### config.mk
export PLATFORM = asap7
export DESIGN_NAME = uart_rx_fifo
export DESIGN_NICKNAME = d
export VERILOG_FILES = /design/src/rtl/uart_rx_fifo.sv
export SDC_FILE = /design/constraint.sdc
export NUM_CORES = 1
export LEC_CHECK = 0
export ABC_CLOCK_PERIOD_IN_PS = 600
export BUFFER_PORTS_ARGS = -buffer_cell BUFx2_ASAP7_75t_R
export CORE_MARGIN = 1.2
export CORE_UTILIZATION = 60
export CORNER = TC
export CTS_BUF_LIST = BUFx16f_ASAP7_75t_R
export CTS_CLUSTER_SIZE = 10
export DETAILED_ROUTE_END_ITERATION = 10
export GPL_ROUTABILITY_DRIVEN = 1
export GPL_TIMING_DRIVEN = 0
export PLACE_DENSITY_LB_ADDON = 0.1
export SYNTH_ARGS = -nofsm -noshare
export SYNTH_HDL_FRONTEND = slang
export SYNTH_SLANG_ARGS = --single-unit
### constraint.sdc
# times in ps, capacitances in fF
create_clock -name clk_i -period 600 [get_ports clk_i]
set_clock_uncertainty 15 [all_clocks]
set_input_delay 30 -clock clk_i [delete_from_list [all_inputs] [get_ports clk_i]]
set_output_delay 30 -clock clk_i [all_outputs]
set_load 10 [all_outputs]
### src/rtl/uart_rx_fifo.sv
// uart_rx_fifo: FWFT receive buffer between the UART receiver and the host interface.
// Ports:
//   clk_i, rst_i        clock, synchronous active-high reset
//   clear_i             synchronous flush of contents and status
//   rx_done_i           one-cycle character-valid pulse from the receiver
//   rx_parity_error_i   parity flag sampled with rx_done_i
//   rx_data_i           character sampled with rx_done_i
//   rd_en_i             pop the head entry
//   thresh_i            level interrupt threshold (0 disables)
//   overrun_clr_i       clear the sticky overrun flag
//   rd_data_o           head character, 0 when empty
//   rd_parity_err_o     parity flag of the head character, 0 when empty
//   empty_o, full_o     level == 0 / level == DEPTH
//   level_o             entry count 0..DEPTH
//   level_irq_o         thresh_i != 0 && level_o >= thresh_i
//   overrun_o           sticky: character dropped while full
//   underflow_o         sticky: pop attempted while empty
module uart_rx_fifo #(
    parameter int DATA_WIDTH = 8,
    parameter int DEPTH_LOG2 = 4
) (
    input  logic                  clk_i,
    input  logic                  rst_i,
    input  logic                  clear_i,
    input  logic                  rx_done_i,
    input  logic                  rx_parity_error_i,
    input  logic [DATA_WIDTH-1:0] rx_data_i,
    input  logic                  rd_en_i,
    input  logic [DEPTH_LOG2:0]   thresh_i,
    input  logic                  overrun_clr_i,
    output logic [DATA_WIDTH-1:0] rd_data_o,
    output logic                  rd_parity_err_o,
    output logic                  empty_o,
    output logic                  full_o,
    output logic [DEPTH_LOG2:0]   level_o,
    output logic                  level_irq_o,
    output logic                  overrun_o,
    output logic                  underflow_o
);
    localparam int DEPTH = 2 ** DEPTH_LOG2;
    localparam logic [DEPTH_LOG2:0]   LVL_FULL = (DEPTH_LOG2 + 1)'(DEPTH);
    localparam logic [DEPTH_LOG2:0]   LVL_ONE  = 1;
    localparam logic [DEPTH_LOG2-1:0] PTR_ONE  = 1;

    logic [DATA_WIDTH:0]   r_mem [DEPTH];
    logic [DEPTH_LOG2-1:0] r_wptr;
    logic [DEPTH_LOG2-1:0] r_rptr;
    logic [DEPTH_LOG2:0]   r_level;
    logic                  r_overrun;
    logic                  r_underflow;

    logic                  w_empty;
    logic                  w_full;
    logic                  w_pop;
    logic                  w_push;
    logic                  w_drop;
    logic [DEPTH_LOG2:0]   w_level_nxt;
    logic [DATA_WIDTH:0]   w_head;

    always_comb begin
        w_empty     = r_level == '0;
        w_full      = r_level == LVL_FULL;
        w_pop       = rd_en_i && !w_empty;
        // a pop in the same cycle frees the slot a full FIFO needs
        w_push      = rx_done_i && (!w_full || w_pop);
        w_drop      = rx_done_i && w_full && !w_pop;
        w_level_nxt = (w_push && !w_pop) ? r_level + LVL_ONE :
                      (w_pop && !w_push) ? r_level - LVL_ONE : r_level;
        w_head      = w_empty ? '0 : r_mem[r_rptr];
    end

    // storage is deliberately left unreset; only the pointers qualify it
    always_ff @(posedge clk_i) begin
        if (!rst_i && !clear_i && w_push)
            r_mem[r_wptr] <= {rx_parity_error_i, rx_data_i};
    end

    always_ff @(posedge clk_i) begin
        if (rst_i || clear_i) begin
            r_wptr      <= '0;
            r_rptr      <= '0;
            r_level     <= '0;
            r_overrun   <= 1'b0;
            r_underflow <= 1'b0;
        end else begin
            r_wptr      <= w_push ? r_wptr + PTR_ONE : r_wptr;
            r_rptr      <= w_pop ? r_rptr + PTR_ONE : r_rptr;
            r_level     <= w_level_nxt;
            // a new drop outranks a same-cycle clear request
            r_overrun   <= w_drop || (r_overrun && !overrun_clr_i);
            r_underflow <= r_underflow || (rd_en_i && w_empty);
        end
    end

    assign rd_data_o       = w_head[DATA_WIDTH-1:0];
    assign rd_parity_err_o = w_head[DATA_WIDTH];
    assign empty_o         = w_empty;
    assign full_o          = w_full;
    assign level_o         = r_level;
    assign level_irq_o     = (thresh_i != '0) && (r_level >= thresh_i);
    assign overrun_o       = r_overrun;
    assign underflow_o     = r_underflow;
endmodule

### asap7_excerpts/config.mk
# From asap7/config.mk (excerpt)
# A value set with ?= is a default, which the design's own settings replace.
export DONT_USE_CELLS          = *x1p*_ASAP7* *xp*_ASAP7*
export DONT_USE_CELLS          += SDF* ICG*
export MIN_ROUTING_LAYER       ?= M2
export MIN_CLK_ROUTING_LAYER   ?= M4
export MAX_ROUTING_LAYER       ?= M7
### asap7_excerpts/tech.lef
# From asap7/lef/asap7_tech_1x_201209.lef (excerpt)
LAYER M1
  TYPE ROUTING ;
  DIRECTION VERTICAL ;
  PITCH 0.036 ;
  WIDTH 0.018 ;
END M1
LAYER M2
  TYPE ROUTING ;
  DIRECTION HORIZONTAL ;
  WIDTH 0.018 ;
  PITCH 0.045 0.036 ;
END M2
LAYER M3
  TYPE ROUTING ;
  DIRECTION VERTICAL ;
  PITCH 0.036 ;
  WIDTH 0.018 ;
END M3
LAYER M4
  TYPE ROUTING ;
  DIRECTION HORIZONTAL ;
  PITCH 0.048 ;
  WIDTH 0.024 ;
END M4
LAYER M5
  TYPE ROUTING ;
  DIRECTION VERTICAL ;
  PITCH 0.048 ;
  WIDTH 0.024 ;
END M5
LAYER M6
  TYPE ROUTING ;
  DIRECTION HORIZONTAL ;
  PITCH 0.064 ;
  WIDTH 0.032 ;
END M6
LAYER M7
  TYPE ROUTING ;
  DIRECTION VERTICAL ;
  PITCH 0.064 ;
  WIDTH 0.032 ;
  TYPE ROUTING ;
  DIRECTION VERTICAL ;
END M7
# From asap7/lef/asap7sc7p5t_28_R_1x_220121a.lef (excerpt)
SITE asap7sc7p5t
  CLASS CORE ;
  SIZE 0.054 BY 0.270 ;
END asap7sc7p5t
### asap7_excerpts/setRC.tcl
# From asap7/setRC.tcl (excerpt)
# kohm/um and fF/um, for estimates until the routed wires are extracted.
set_layer_rc -layer M2 -resistance 4.62311E-02 -capacitance 1.84542E-01
set_layer_rc -layer M3 -resistance 3.63251E-02 -capacitance 1.53955E-01
set_layer_rc -layer M4 -resistance 2.03083E-02 -capacitance 1.89434E-01
set_layer_rc -layer M5 -resistance 1.93005E-02 -capacitance 1.71593E-01
set_layer_rc -layer M6 -resistance 1.18619E-02 -capacitance 1.76146E-01
set_layer_rc -layer M7 -resistance 1.25311E-02 -capacitance 1.47030E-01
set_wire_rc -signal -resistance 3.23151E-02 -capacitance 1.73323E-01
set_wire_rc -clock -resistance 5.13971E-02 -capacitance 1.44549E-01
### asap7_excerpts/cells.lib
/* An excerpt, not the whole library; the values are those that the flow read. Cells: for some kinds
   of gate, the type with the most total area after synthesis of the first run. It also covers part
   of the worst setup path after layout of the first run. Some of that path's arcs have their delay
   table, in full. Where several tables fit an arc's edges, the slowest sets its delay; tables that
   set no delay on this path are left out. The other tables are samples, cut to their first index
   points. Units and nominal conditions, the same in each file, are given once. Other cells,
   attributes and tables are omitted. */
/* asap7/lib/NLDM/asap7sc7p5t_AO_RVT_TT_nldm_211120.lib.gz */
library (asap7sc7p5t_AO_RVT_TT_nldm_211120) {
  delay_model : table_lookup;
  capacitive_load_unit (1,ff);
  leakage_power_unit : "1pW";
  time_unit : "1ps";
  voltage_unit : "1V";
  nom_temperature : 25;
  nom_voltage : 0.7;
  operating_conditions (PVT_0P7V_25C) {
    process : 1;
    temperature : 25;
    voltage : 0.7;
  }
  cell (AO21x1_ASAP7_75t_R) {
    area : 0.08748;
    leakage_power () {
      value : 121.333;
    }
    pin (Y) {
      direction : output;
      function : "(A1 * A2) + (B)";
    }
    pin (A1) {
      direction : input;
      capacitance : 0.556025;
      rise_capacitance : 0.556025;
      fall_capacitance : 0.547479;
    }
    pin (A2) {
      direction : input;
      capacitance : 0.57002;
      rise_capacitance : 0.57002;
      fall_capacitance : 0.56961;
    }
    pin (B) {
      direction : input;
      capacitance : 0.570737;
      rise_capacitance : 0.56451;
      fall_capacitance : 0.570737;
    }
  }
}
/* asap7/lib/NLDM/asap7sc7p5t_INVBUF_RVT_TT_nldm_220122.lib.gz */
library (asap7sc7p5t_INVBUF_RVT_TT_nldm_211120) {
  lu_table_template (delay_template_7x7_x1) {
    variable_1 : input_net_transition;
    variable_2 : total_output_net_capacitance;
  }
  cell (BUFx2_ASAP7_75t_R) {
    area : 0.0729;
    pin (Y) {
      direction : output;
      function : "A";
      timing () {
        related_pin : "A";
        timing_sense : positive_unate;
        timing_type : combinational;
        cell_fall (delay_template_7x7_x1) {
          index_1 ("5, 10, 20, 40, 80, 160, 320");
          index_2 ("1.44, 2.88, 5.76, 11.52, 23.04, 46.08, 92.16");
          values ( \
            "18.469, 21.5177, 26.7805, 36.4587, 55.2937, 92.8053, 167.651", \
            "20.1543, 23.2247, 28.4881, 38.1668, 57.0363, 94.5265, 169.396", \
            "23.8343, 26.8191, 32.0155, 41.7962, 60.6564, 98.2173, 173.081", \
            "30.2713, 33.4216, 38.7057, 48.4234, 67.1997, 104.667, 179.54", \
            "39.1506, 42.5447, 48.1008, 57.9234, 76.8625, 114.324, 189.127", \
            "51.4428, 55.2048, 61.1634, 71.2342, 90.1515, 127.804, 202.553", \
            "67.8243, 72.1925, 78.8022, 89.4095, 108.375, 145.638, 220.33" \
          );
        }
      }
    }
    pin (A) {
      direction : input;
      capacitance : 0.534279;
      rise_capacitance : 0.534279;
      fall_capacitance : 0.53423;
    }
  }
  cell (INVx1_ASAP7_75t_R) {
    area : 0.04374;
    pin (Y) {
      direction : output;
      function : "!A";
      timing () {
        related_pin : "A";
        timing_sense : negative_unate;
        timing_type : combinational;
        cell_fall (delay_template_7x7_x1) {
          index_1 ("5, 10, 20, 40, 80, 160, 320");
          index_2 ("0.72, 1.44, 2.88, 5.76, 11.52, 23.04, 46.08");
          values ( \
            "6.00518, 8.39622, 13.0781, 22.4237, 41.1426, 78.379, 153.031", \
            "7.71302, 10.1596, 14.8368, 24.1492, 42.761, 80.0613, 154.617", \
            "10.1061, 13.3743, 18.4017, 27.697, 46.399, 83.5346, 158.105", \
            "13.269, 17.8226, 24.5832, 35.049, 53.655, 90.7296, 165.181", \
            "17.3575, 23.7179, 33.1966, 47.1425, 68.0362, 105.158, 179.514", \
            "22.5185, 31.2389, 44.3655, 63.7283, 92.1292, 134.491, 208.906", \
            "28.6074, 40.4989, 58.5851, 85.3283, 124.678, 182.428, 267.697" \
          );
        }
      }
    }
    pin (A) {
      direction : input;
      capacitance : 0.619928;
      rise_capacitance : 0.619928;
      fall_capacitance : 0.619647;
    }
  }
}
/* asap7/lib/NLDM/asap7sc7p5t_OA_RVT_TT_nldm_211120.lib.gz */
library (asap7sc7p5t_OA_RVT_TT_nldm_211120) {
  lu_table_template (delay_template_7x7_x1) {
    variable_1 : input_net_transition;
    variable_2 : total_output_net_capacitance;
  }
  cell (OA211x2_ASAP7_75t_R) {
    area : 0.11664;
    pin (Y) {
      direction : output;
      function : "(A1 * B * C) + (A2 * B * C)";
      timing () {
        related_pin : "C";
        timing_sense : positive_unate;
        timing_type : combinational;
        when : "(A1 * A2 * B)";
        cell_fall (delay_template_7x7_x1) {
          index_1 ("5, 10, 20, 40, 80, 160, 320");
          index_2 ("1.44, 2.88, 5.76, 11.52, 23.04, 46.08, 92.16");
          values ( \
            "37.0058, 41.0607, 47.5157, 58.1901, 77.7215, 115.512, 190.652", \
            "38.6479, 42.7264, 49.1665, 59.8445, 79.4002, 117.215, 192.336", \
            "42.104, 46.1781, 52.5883, 63.3702, 82.926, 120.724, 195.861", \
            "49.774, 53.8421, 60.2916, 71.0875, 90.6308, 128.458, 203.58", \
            "64.0913, 68.2256, 74.6866, 85.4773, 104.973, 142.811, 217.838", \
            "86.499, 91.0953, 98.195, 109.334, 129.061, 166.855, 241.953", \
            "118.42, 123.889, 131.769, 143.737, 163.894, 201.632, 276.585" \
          );
        }
      }
    }
    pin (A1) {
      direction : input;
      capacitance : 0.488092;
      rise_capacitance : 0.483123;
      fall_capacitance : 0.488092;
    }
    pin (A2) {
      direction : input;
      capacitance : 0.516908;
      rise_capacitance : 0.516651;
      fall_capacitance : 0.516908;
    }
    pin (B) {
      direction : input;
      capacitance : 0.393812;
      rise_capacitance : 0.393812;
      fall_capacitance : 0.387549;
    }
    pin (C) {
      direction : input;
      capacitance : 0.404454;
      rise_capacitance : 0.404454;
      fall_capacitance : 0.395856;
    }
  }
}
/* asap7/lib/NLDM/asap7sc7p5t_SEQ_RVT_TT_nldm_220123.lib */
library (asap7sc7p5t_SEQ_RVT_TT_nldm_220123) {
  power_lut_template (passive_power_template_7x1) {
    variable_1 : input_transition_time;
  }
  cell (DFFHQNx1_ASAP7_75t_R) {
    area : 0.2916;
    leakage_power () {
      value : 229.737;
    }
    pin (QN) {
      direction : output;
      function : "IQN";
    }
    pin (CLK) {
      direction : input;
      capacitance : 0.474736;
      rise_capacitance : 0.474467;
      fall_capacitance : 0.474736;
      internal_power () {
        when : "(!D * !QN)";
        fall_power (passive_power_template_7x1) {
          index_1 ("5, 10, 20");
          values ( \
            "0.573837, 0.570405, 0.564506" \
          );
        }
      }
    }
    pin (D) {
      direction : input;
      capacitance : 0.558822;
      rise_capacitance : 0.558822;
      fall_capacitance : 0.555706;
    }
    ff (IQN,IQNN) {
      clocked_on : "CLK";
      next_state : "!D";
    }
  }
}
/* asap7/lib/NLDM/asap7sc7p5t_SIMPLE_RVT_TT_nldm_211120.lib.gz */
library (asap7sc7p5t_SIMPLE_RVT_TT_nldm_211120) {
  cell (NAND2x1_ASAP7_75t_R) {
    area : 0.08748;
    leakage_power () {
      value : 91.2355;
    }
    pin (Y) {
      direction : output;
      function : "(!A) + (!B)";
    }
    pin (A) {
      direction : input;
      capacitance : 0.990183;
      rise_capacitance : 0.990183;
      fall_capacitance : 0.953971;
    }
    pin (B) {
      direction : input;
      capacitance : 0.990331;
      rise_capacitance : 0.988843;
      fall_capacitance : 0.990331;
    }
  }
}
### The excerpt's cells in the synthesized netlist of the first run

Cells by type
* DFFHQNx1: number 163, area 47.531 um^2
* NAND2x1: number 138, area 12.072 um^2
* AO21x1: number 99, area 8.661 um^2
* OA211x2: number 68, area 7.932 um^2
* INVx1: number 94, area 4.112 um^2
* BUFx2: number 36, area 2.624 um^2
* types not in the excerpt (28): number 318, area 32.105 um^2
* total: number 916, area 115.036 um^2

### Worst setup path after layout of the first run, arc by arc

With extracted wires. A load is pins plus wire; the timer also models wire resistance, so a delay can differ from the table's value at that load.

* path type: register -> output
* clock arrival at the launching flip-flop: 60.1 ps

Arcs
* DFFHQNx1: timing arc CLK->QN, edge in and out rise->rise, input wire delay 0.0 ps, input slew 13.3 ps, output load 7.60 fF, cell delay 83.0 ps, output arrival 143.0 ps
* INVx1: timing arc A->Y, edge in and out rise->fall, input wire delay 1.0 ps, input slew 79.1 ps, output load 5.74 fF, cell delay 46.5 ps, output arrival 190.5 ps
* BUFx2: timing arc A->Y, edge in and out fall->fall, input wire delay 0.2 ps, input slew 55.8 ps, output load 5.83 fF, cell delay 41.9 ps, output arrival 232.6 ps
* OA211x2: timing arc C->Y, edge in and out fall->fall, input wire delay 1.6 ps, input slew 26.9 ps, output load 1.12 fF, cell delay 43.8 ps, output arrival 278.0 ps
* AO21x1: timing arc B->Y, edge in and out fall->fall, input wire delay 0.2 ps, input slew 14.2 ps, output load 1.13 fF, cell delay 24.8 ps, output arrival 303.0 ps
* OA21x2: timing arc A2->Y, edge in and out fall->fall, input wire delay 0.2 ps, input slew 13.1 ps, output load 1.46 fF, cell delay 26.1 ps, output arrival 329.2 ps
* AO32x1: timing arc B1->Y, edge in and out fall->fall, input wire delay 0.3 ps, input slew 11.8 ps, output load 1.25 fF, cell delay 32.6 ps, output arrival 362.1 ps
* BUFx2: timing arc A->Y, edge in and out fall->fall, input wire delay 0.2 ps, input slew 15.9 ps, output load 10.20 fF, cell delay 37.3 ps, output arrival 399.6 ps

* arrival: 400.8 ps
* data required time: 555.0 ps
* setup slack: 154.2 ps

==> impl_metrics.toml, run 1 <==
[yosys]
synth_area_leader_cell = "DFFHQNx1"
synthFlopType = "DFFHQNx1"
syn_area_um2 = 115.0
synth.distinct_cells = 34
synthCells = 916
synth.net_count = 938
yosysMostFrequentCell = "DFFHQNx1"
synth_area_leaders = "DFFHQNx1 (41%), NAND2x1 (10%), AO21x1 (7.5%)"
ys_warn_count = 1
netlist_top_cells_count = "DFFHQNx1 (163), NAND2x1 (138), AO21x1 (99)"
yosys_register_bits = 163
yosysSeqAreaShare_pct = 41.32
synth_top_area_share_pct = 41.32
async_flop_share_pct = 0
syn_avg_cell_area_um2 = 0.1256

[worst_hold_path]
min_from = "rx_data_i[5]"
hp-class = "in -> reg"

[status]
status = "finished, final reports clean"

[critical_path]
cp.arrival_ps = 401
crit_path_cell_trace = "INVx1, BUFx2, OA211x2, AO21x1, OA21x2, AO32x1, BUFx2"
required_ps = 555
r2r-start = "level_o[2]"
end_kind = "primary output"
critPathKind = "reg -> out"
cp_common_cell = "BUFx2"
critPathMaxFanout = 10
worst_setup_path_start_kind = "flip-flop"
slowest_stage = "DFFHQNx1"
critPathTopFamily = "compound AO/OA/AOI/OAI gates"
max_stage_delay_ps = 83
critPathBufInv = 3

[timing]
timing.fmax_ghz = 2.243
drv_slew = 0
worstMarginPinSlew_ps = 79.09
finalSetupTns_ps = 0
period_needed_ps = 445.8
finalSetupViolCount = 0
timing.final.crit_share_pct = 74.30
final_hold_viol_count = 0
grt_setup_unrepaired = "no"
slew_headroom_pct = 75.28

[cells_and_area]
diodes = 0
seqCellArea_um2 = 47.53
n_fill_cell = 981
finalNetCount = 1009
fin_util_pct = 69.41
area_delta_synth_final_pct = 12.17
multiInputGateArea_um2 = 56.31
drive_above_1_share_pct = 32.40

[die]
rows = 50
die_height_um = 16.25
die-area_um2 = 263.9
die_w_um = 16.25
start_util_pct = 61.88
io-pin-count = 39
core_area_um2 = 185.9

[cts]
cts_setup_buffers = 0
cts.htree.levels = 4
clkLatencyLatePin_ps = 61
cts_buffer_depth = 2
cts_tree = "built"
cts_sinks = 163
cts_made_buffers = 17
clkTransAtPathRegs_ps = 13
post_cts_resized = 0
ctsRootBufferMaster = "BUFx16f"
hold_buffers = 14

[grt]
grt.overflow.total = 0
use_m4_pct = 2.397
grt_pass1_vias = 7758
use_m3_pct = 25.14
grt_pass1_wl_um = 4002
top_usage_layer = "M2"
grt_max_degree = 17
grt_use_total_pct = 11.98
grtUsagem2_pct = 27.63

[drt]
vias_per_cell = 7.620
vias = 8382
drt_first_iter_violations = 223
drt.antenna.violating_nets = 0
drc = 0
drt_pass1_iterations = 4
detailroute.wirelength.m3_um = 1304
wl_m2_um = 916
wire_per_inst_um = 2.345
wl_m4_um = 300
routed_wirelength_um = 2579

[power]
powerDensity_nw_per_um2 = 6601
peakVddDrop_mv = 3.196
leakage_uw = 0.1322

[job]
maxCapViolCount = 0

[placed_design]
dp_hpwl_um = 1834
gp_congestion = 0.5961
io_buffers = 38
layout by cell type, fill, tap and decap left out, types with 4 or more instances in the layout:
cell type	count
DFFHQNx1	163
NAND2x1	138
AO21x1	99
INVx1	95
BUFx2	88
NOR2x1	86
OA21x2	75
OA211x2	68
OR3x1	36
BUFx3	23
BUFx16f	19
AND3x1	13
AND4x1	11
AO32x1	10
AND2x2	9
BUFx6f	9
OR5x1	6
OR4x1	6
AND5x1	5
INVx2	5
OR2x2	4
routing by layer:
layer	part of all wire (%)	vias to the layer above
M6	0	0
M1	-	3202
M7	0	-
M3	51	555
M5	2.2	0
M4	12	54
M2	36	4571
logic make-up after synthesis:
family	count (synthesis)	synth area share, %
xor gates and xnor gates	4	0.5577
AOI/OAI and AO/OA	260	22.92
buffers and inverters	168	9.734
and+or+nand+nor	319	25.12
adders and majority gates	2	0.3549
DFF	163	41.32
metrics by stage:
step | power [uW] | hold slack (ps) | setup slack, ps | area (um2) | std cells
global route | 867.5 | 7.401 | 145.9 | 129.0 | 1100
floorplan | 466.9 | 23.20 | 151.0 | 115.0 | 916
global placement | 487.8 | 44.32 | 212.8 | 120.7 | 1054
CTS | 852.0 | 3.509 | 159.7 | 129.0 | 1100
finish | 851.8 | 8.692 | 154.2 | 129.0 | 1100
detailed placement | 489.3 | 44.35 | 209.6 | 120.7 | 1054
area by class of cell:
cell class	count	share of cell area (%)
sequential	163	36.84
clock buffer	19	4.723
buffer	74	5.492
clock inverter	13	0.9266
multi-input combinational	585	43.64
tap	100	2.260
inverter	94	3.186
timing repair buffer	52	2.938
worst reg2reg max path: stages (launching register included):
cell,delay (ps)
DFFHQNx1,77
AND4x2,60
NAND2x1,16
INVx1,18
OR3x1,27
FAx1,34
FAx1,38
INVx1,14
OR4x1,43
AOI21x1,13
OA21x2,23
flip-flops by register name, summed over array words and instances (netlist names), named ones only:
| signal | cells |
|---|---|
| r_rptr | 4 |
| overrun_o | 1 |
| level_o | 5 |
| underflow_o | 1 |
| r_wptr | 4 |
| r_mem | 144 |
report_power, final:
group	internal [uW]	leakage [uW]	switching, uW	total, uW
clock	224	0.0108	143	368
sequential	348	0.0353	13.7	362
combinational	59.4	0.0861	63.0	123
worst paths after layout:
kind,cells past startpoint,to,slack (ps)
setup / recovery,7,rd_data_o[1],154
hold / removal,3,r_mem[9][5],9
setup reg to reg,10,level_o[3],212
hold reg to reg,2,r_mem[11][6],51
Power figures use the tool's default switching activity.
==> run 2, diff against run 1 <==
Settings changed: ABC_CLOCK_PERIOD_IN_PS 600 to 390, CORE_UTILIZATION 60 to 56.
Clock period 600 ps to 390 ps, I/O delays scaled along.
==> run 2 against run 1 <==
Register-to-register slack lost 200 ps. Hold slack lost 4.5 ps. Critical path depth is the same. Wire length grew 0.85%. Non-clock buffer count grew 21. Power grew 59%. Final area grew 3.5%. Sequential share of layout area shrank 1.2 points. Sequential power grew 53%. First-iteration DRC count grew 12%. Clock power grew 64%. Largest cell class unchanged.
==> impl_metrics.toml, run 2 (synthesized netlist as in run 1, its figures left out) <==
[cells_and_area]
final_common_cell = "DFFHQNx1"
layout.cells.non_filler = 1125
finalNetCount = 1030
diodes = 0
largest_reg_flops = 144
drive_above_1_share_pct = 34.38
largest-register = "r_mem"
n_fill_cell = 1111
area_delta_synth_final_pct = 16.08
layout_common_cells = "DFFHQNx1 (161), NAND2x1 (138), AO21x1 (99)"

[critical_path]
r2r-start = "level_o[2]"
reg2reg_depth = 9
required_ps = 356
cp.arrival_ps = 347
critPathKind = "reg -> out"
rr_endpoint = "level_o[3]"
worst_setup_path_start_kind = "flip-flop"
critPathMaxFanout = 10
end_kind = "primary output"
reg2reg_slack_ps = 13

[job]
maxCapViolCount = 0

[cts]
cts.htree.levels = 4
cts_tree = "built"
cts_sinks = 163
cts_buffer_depth = 2
clkLatencyLatePin_ps = 61
ctsRootBufferMaster = "BUFx16f"
cts_made_buffers = 17
clkTransAtPathRegs_ps = 14

[worst_hold_path]
min_to = "r_mem[11][8]"
worstHoldPathCells = 4
min_from = "rx_parity_error_i"
hp-class = "in -> reg"

[power]
peakVddDrop_mv = 4.751
leakage_uw = 0.1377
finalPower_uw = 1353
powerDensity_nw_per_um2 = 10140

[grt]
grt_pass1_vias = 7397
grt_max_degree = 19
grt.overflow.total = 0
grt_pass1_wl_um = 3962
grt_use_total_pct = 11.38

[die]
rows = 52
die-area_um2 = 280.0
die_height_um = 16.73
die_w_um = 16.73
io-pin-count = 39
start_util_pct = 57.47
core_area_um2 = 200.2

[drt]
vias = 8275
drc = 0
vias_per_cell = 7.356
drt_first_iter_violations = 250
drt_pass1_iterations = 4
drt.antenna.violating_nets = 0
wire_per_inst_um = 2.312
routed_wirelength_um = 2601

[timing]
finalSetupViolCount = 0
finalSetupTns_ps = 0
worstMarginPinSlew_ps = 69.06
drv_slew = 0
timing.final.crit_share_pct = 97.84
period_needed_ps = 381.6
final_hold_viol_count = 0
grt_setup_unrepaired = "yes"
hold_ws_ps = 4.160
slew_headroom_pct = 78.42
timing.fmax_ghz = 2.621

[placed_design]
dp.cells = 1058
io_buffers = 38
dp_hpwl_um = 1752
gp_congestion = 0.5662

[status]
status = "finished, final reports clean"
## run 2: cell count changes in the layout (fill, tap and decap cells not counted), sizes merged
cell / before / now
BUF: 145 / 165
INV: 106 / 99
CKINVDC: 1 / 9
## run 2: final cells by class
cell class	count	area (um2)	area share [%]
Multi-Input combinational cell	585	56.31	42.17
Clock buffer	18	5.774	4.324
Clock inverter	14	3.528	2.642
Buffer	74	7.640	5.721
Tap cell	104	3.033	2.271
Timing Repair Buffer	73	5.511	4.127
Inverter	94	4.184	3.134
Sequential cell	163	47.56	35.62
## run 2: worst max-delay path by stage
stage / endpoint / slack, ps / startpoint
after CTS: rd_data_o[2] / 4 / flip-flop
after detailed placement: level_o[3] / 8 / level_o[2]
final: rd_data_o[2] / 8 / flip-flop
after floorplan: level_o[3] / 0.6 / level_o[2]
after global routing: level_o[3] / -2 / level_o[2]
after global placement: level_o[3] / 9 / level_o[2]
## run 2: critical path: stages, from the launching register on
cell and delay, ps:
DFFHQNx2 68, INVx2 23, BUFx3 30, OA211x2 42, AO21x1 27, OA21x2 26, AO32x1 33, BUFx3 31
## run 2: metrics by stage
step	utilization [%]	cell area [um2]	setup WS [ps]
floorplan	-	115.1	0.6294
global placement	60.41	120.9	9.409
detailed placement	60.41	120.9	8.384
CTS	66.57	133.2	3.518
global route	66.72	133.5	-2.352
finish	66.72	133.5	8.414
## run 2: metal layers
layer	track usage (%)	part of all wire [%]	wire length, um	up-vias
M7	0	0	0	-
M6	0	0.038	1	0
M5	2.673	2.1	55	2
M4	2.439	9.5	248	54
M3	22.39	48	1258	466
M2	27.94	40	1036	4509
M1	-	-	-	3244
## run 2: what timing repair did
action                                  CTS  global route
hold endpoints to repair                 57             0
resized for setup                        24             8
setup buffers                             3             0
endpoints found under the setup margin    9            10
hold buffers                             32             0
## run 2: report_power, final
part	switching [uW]	total, uW	internal, uW
sequential	20.9	555	534
combinational	97.7	194	96.6
clock	259	604	345
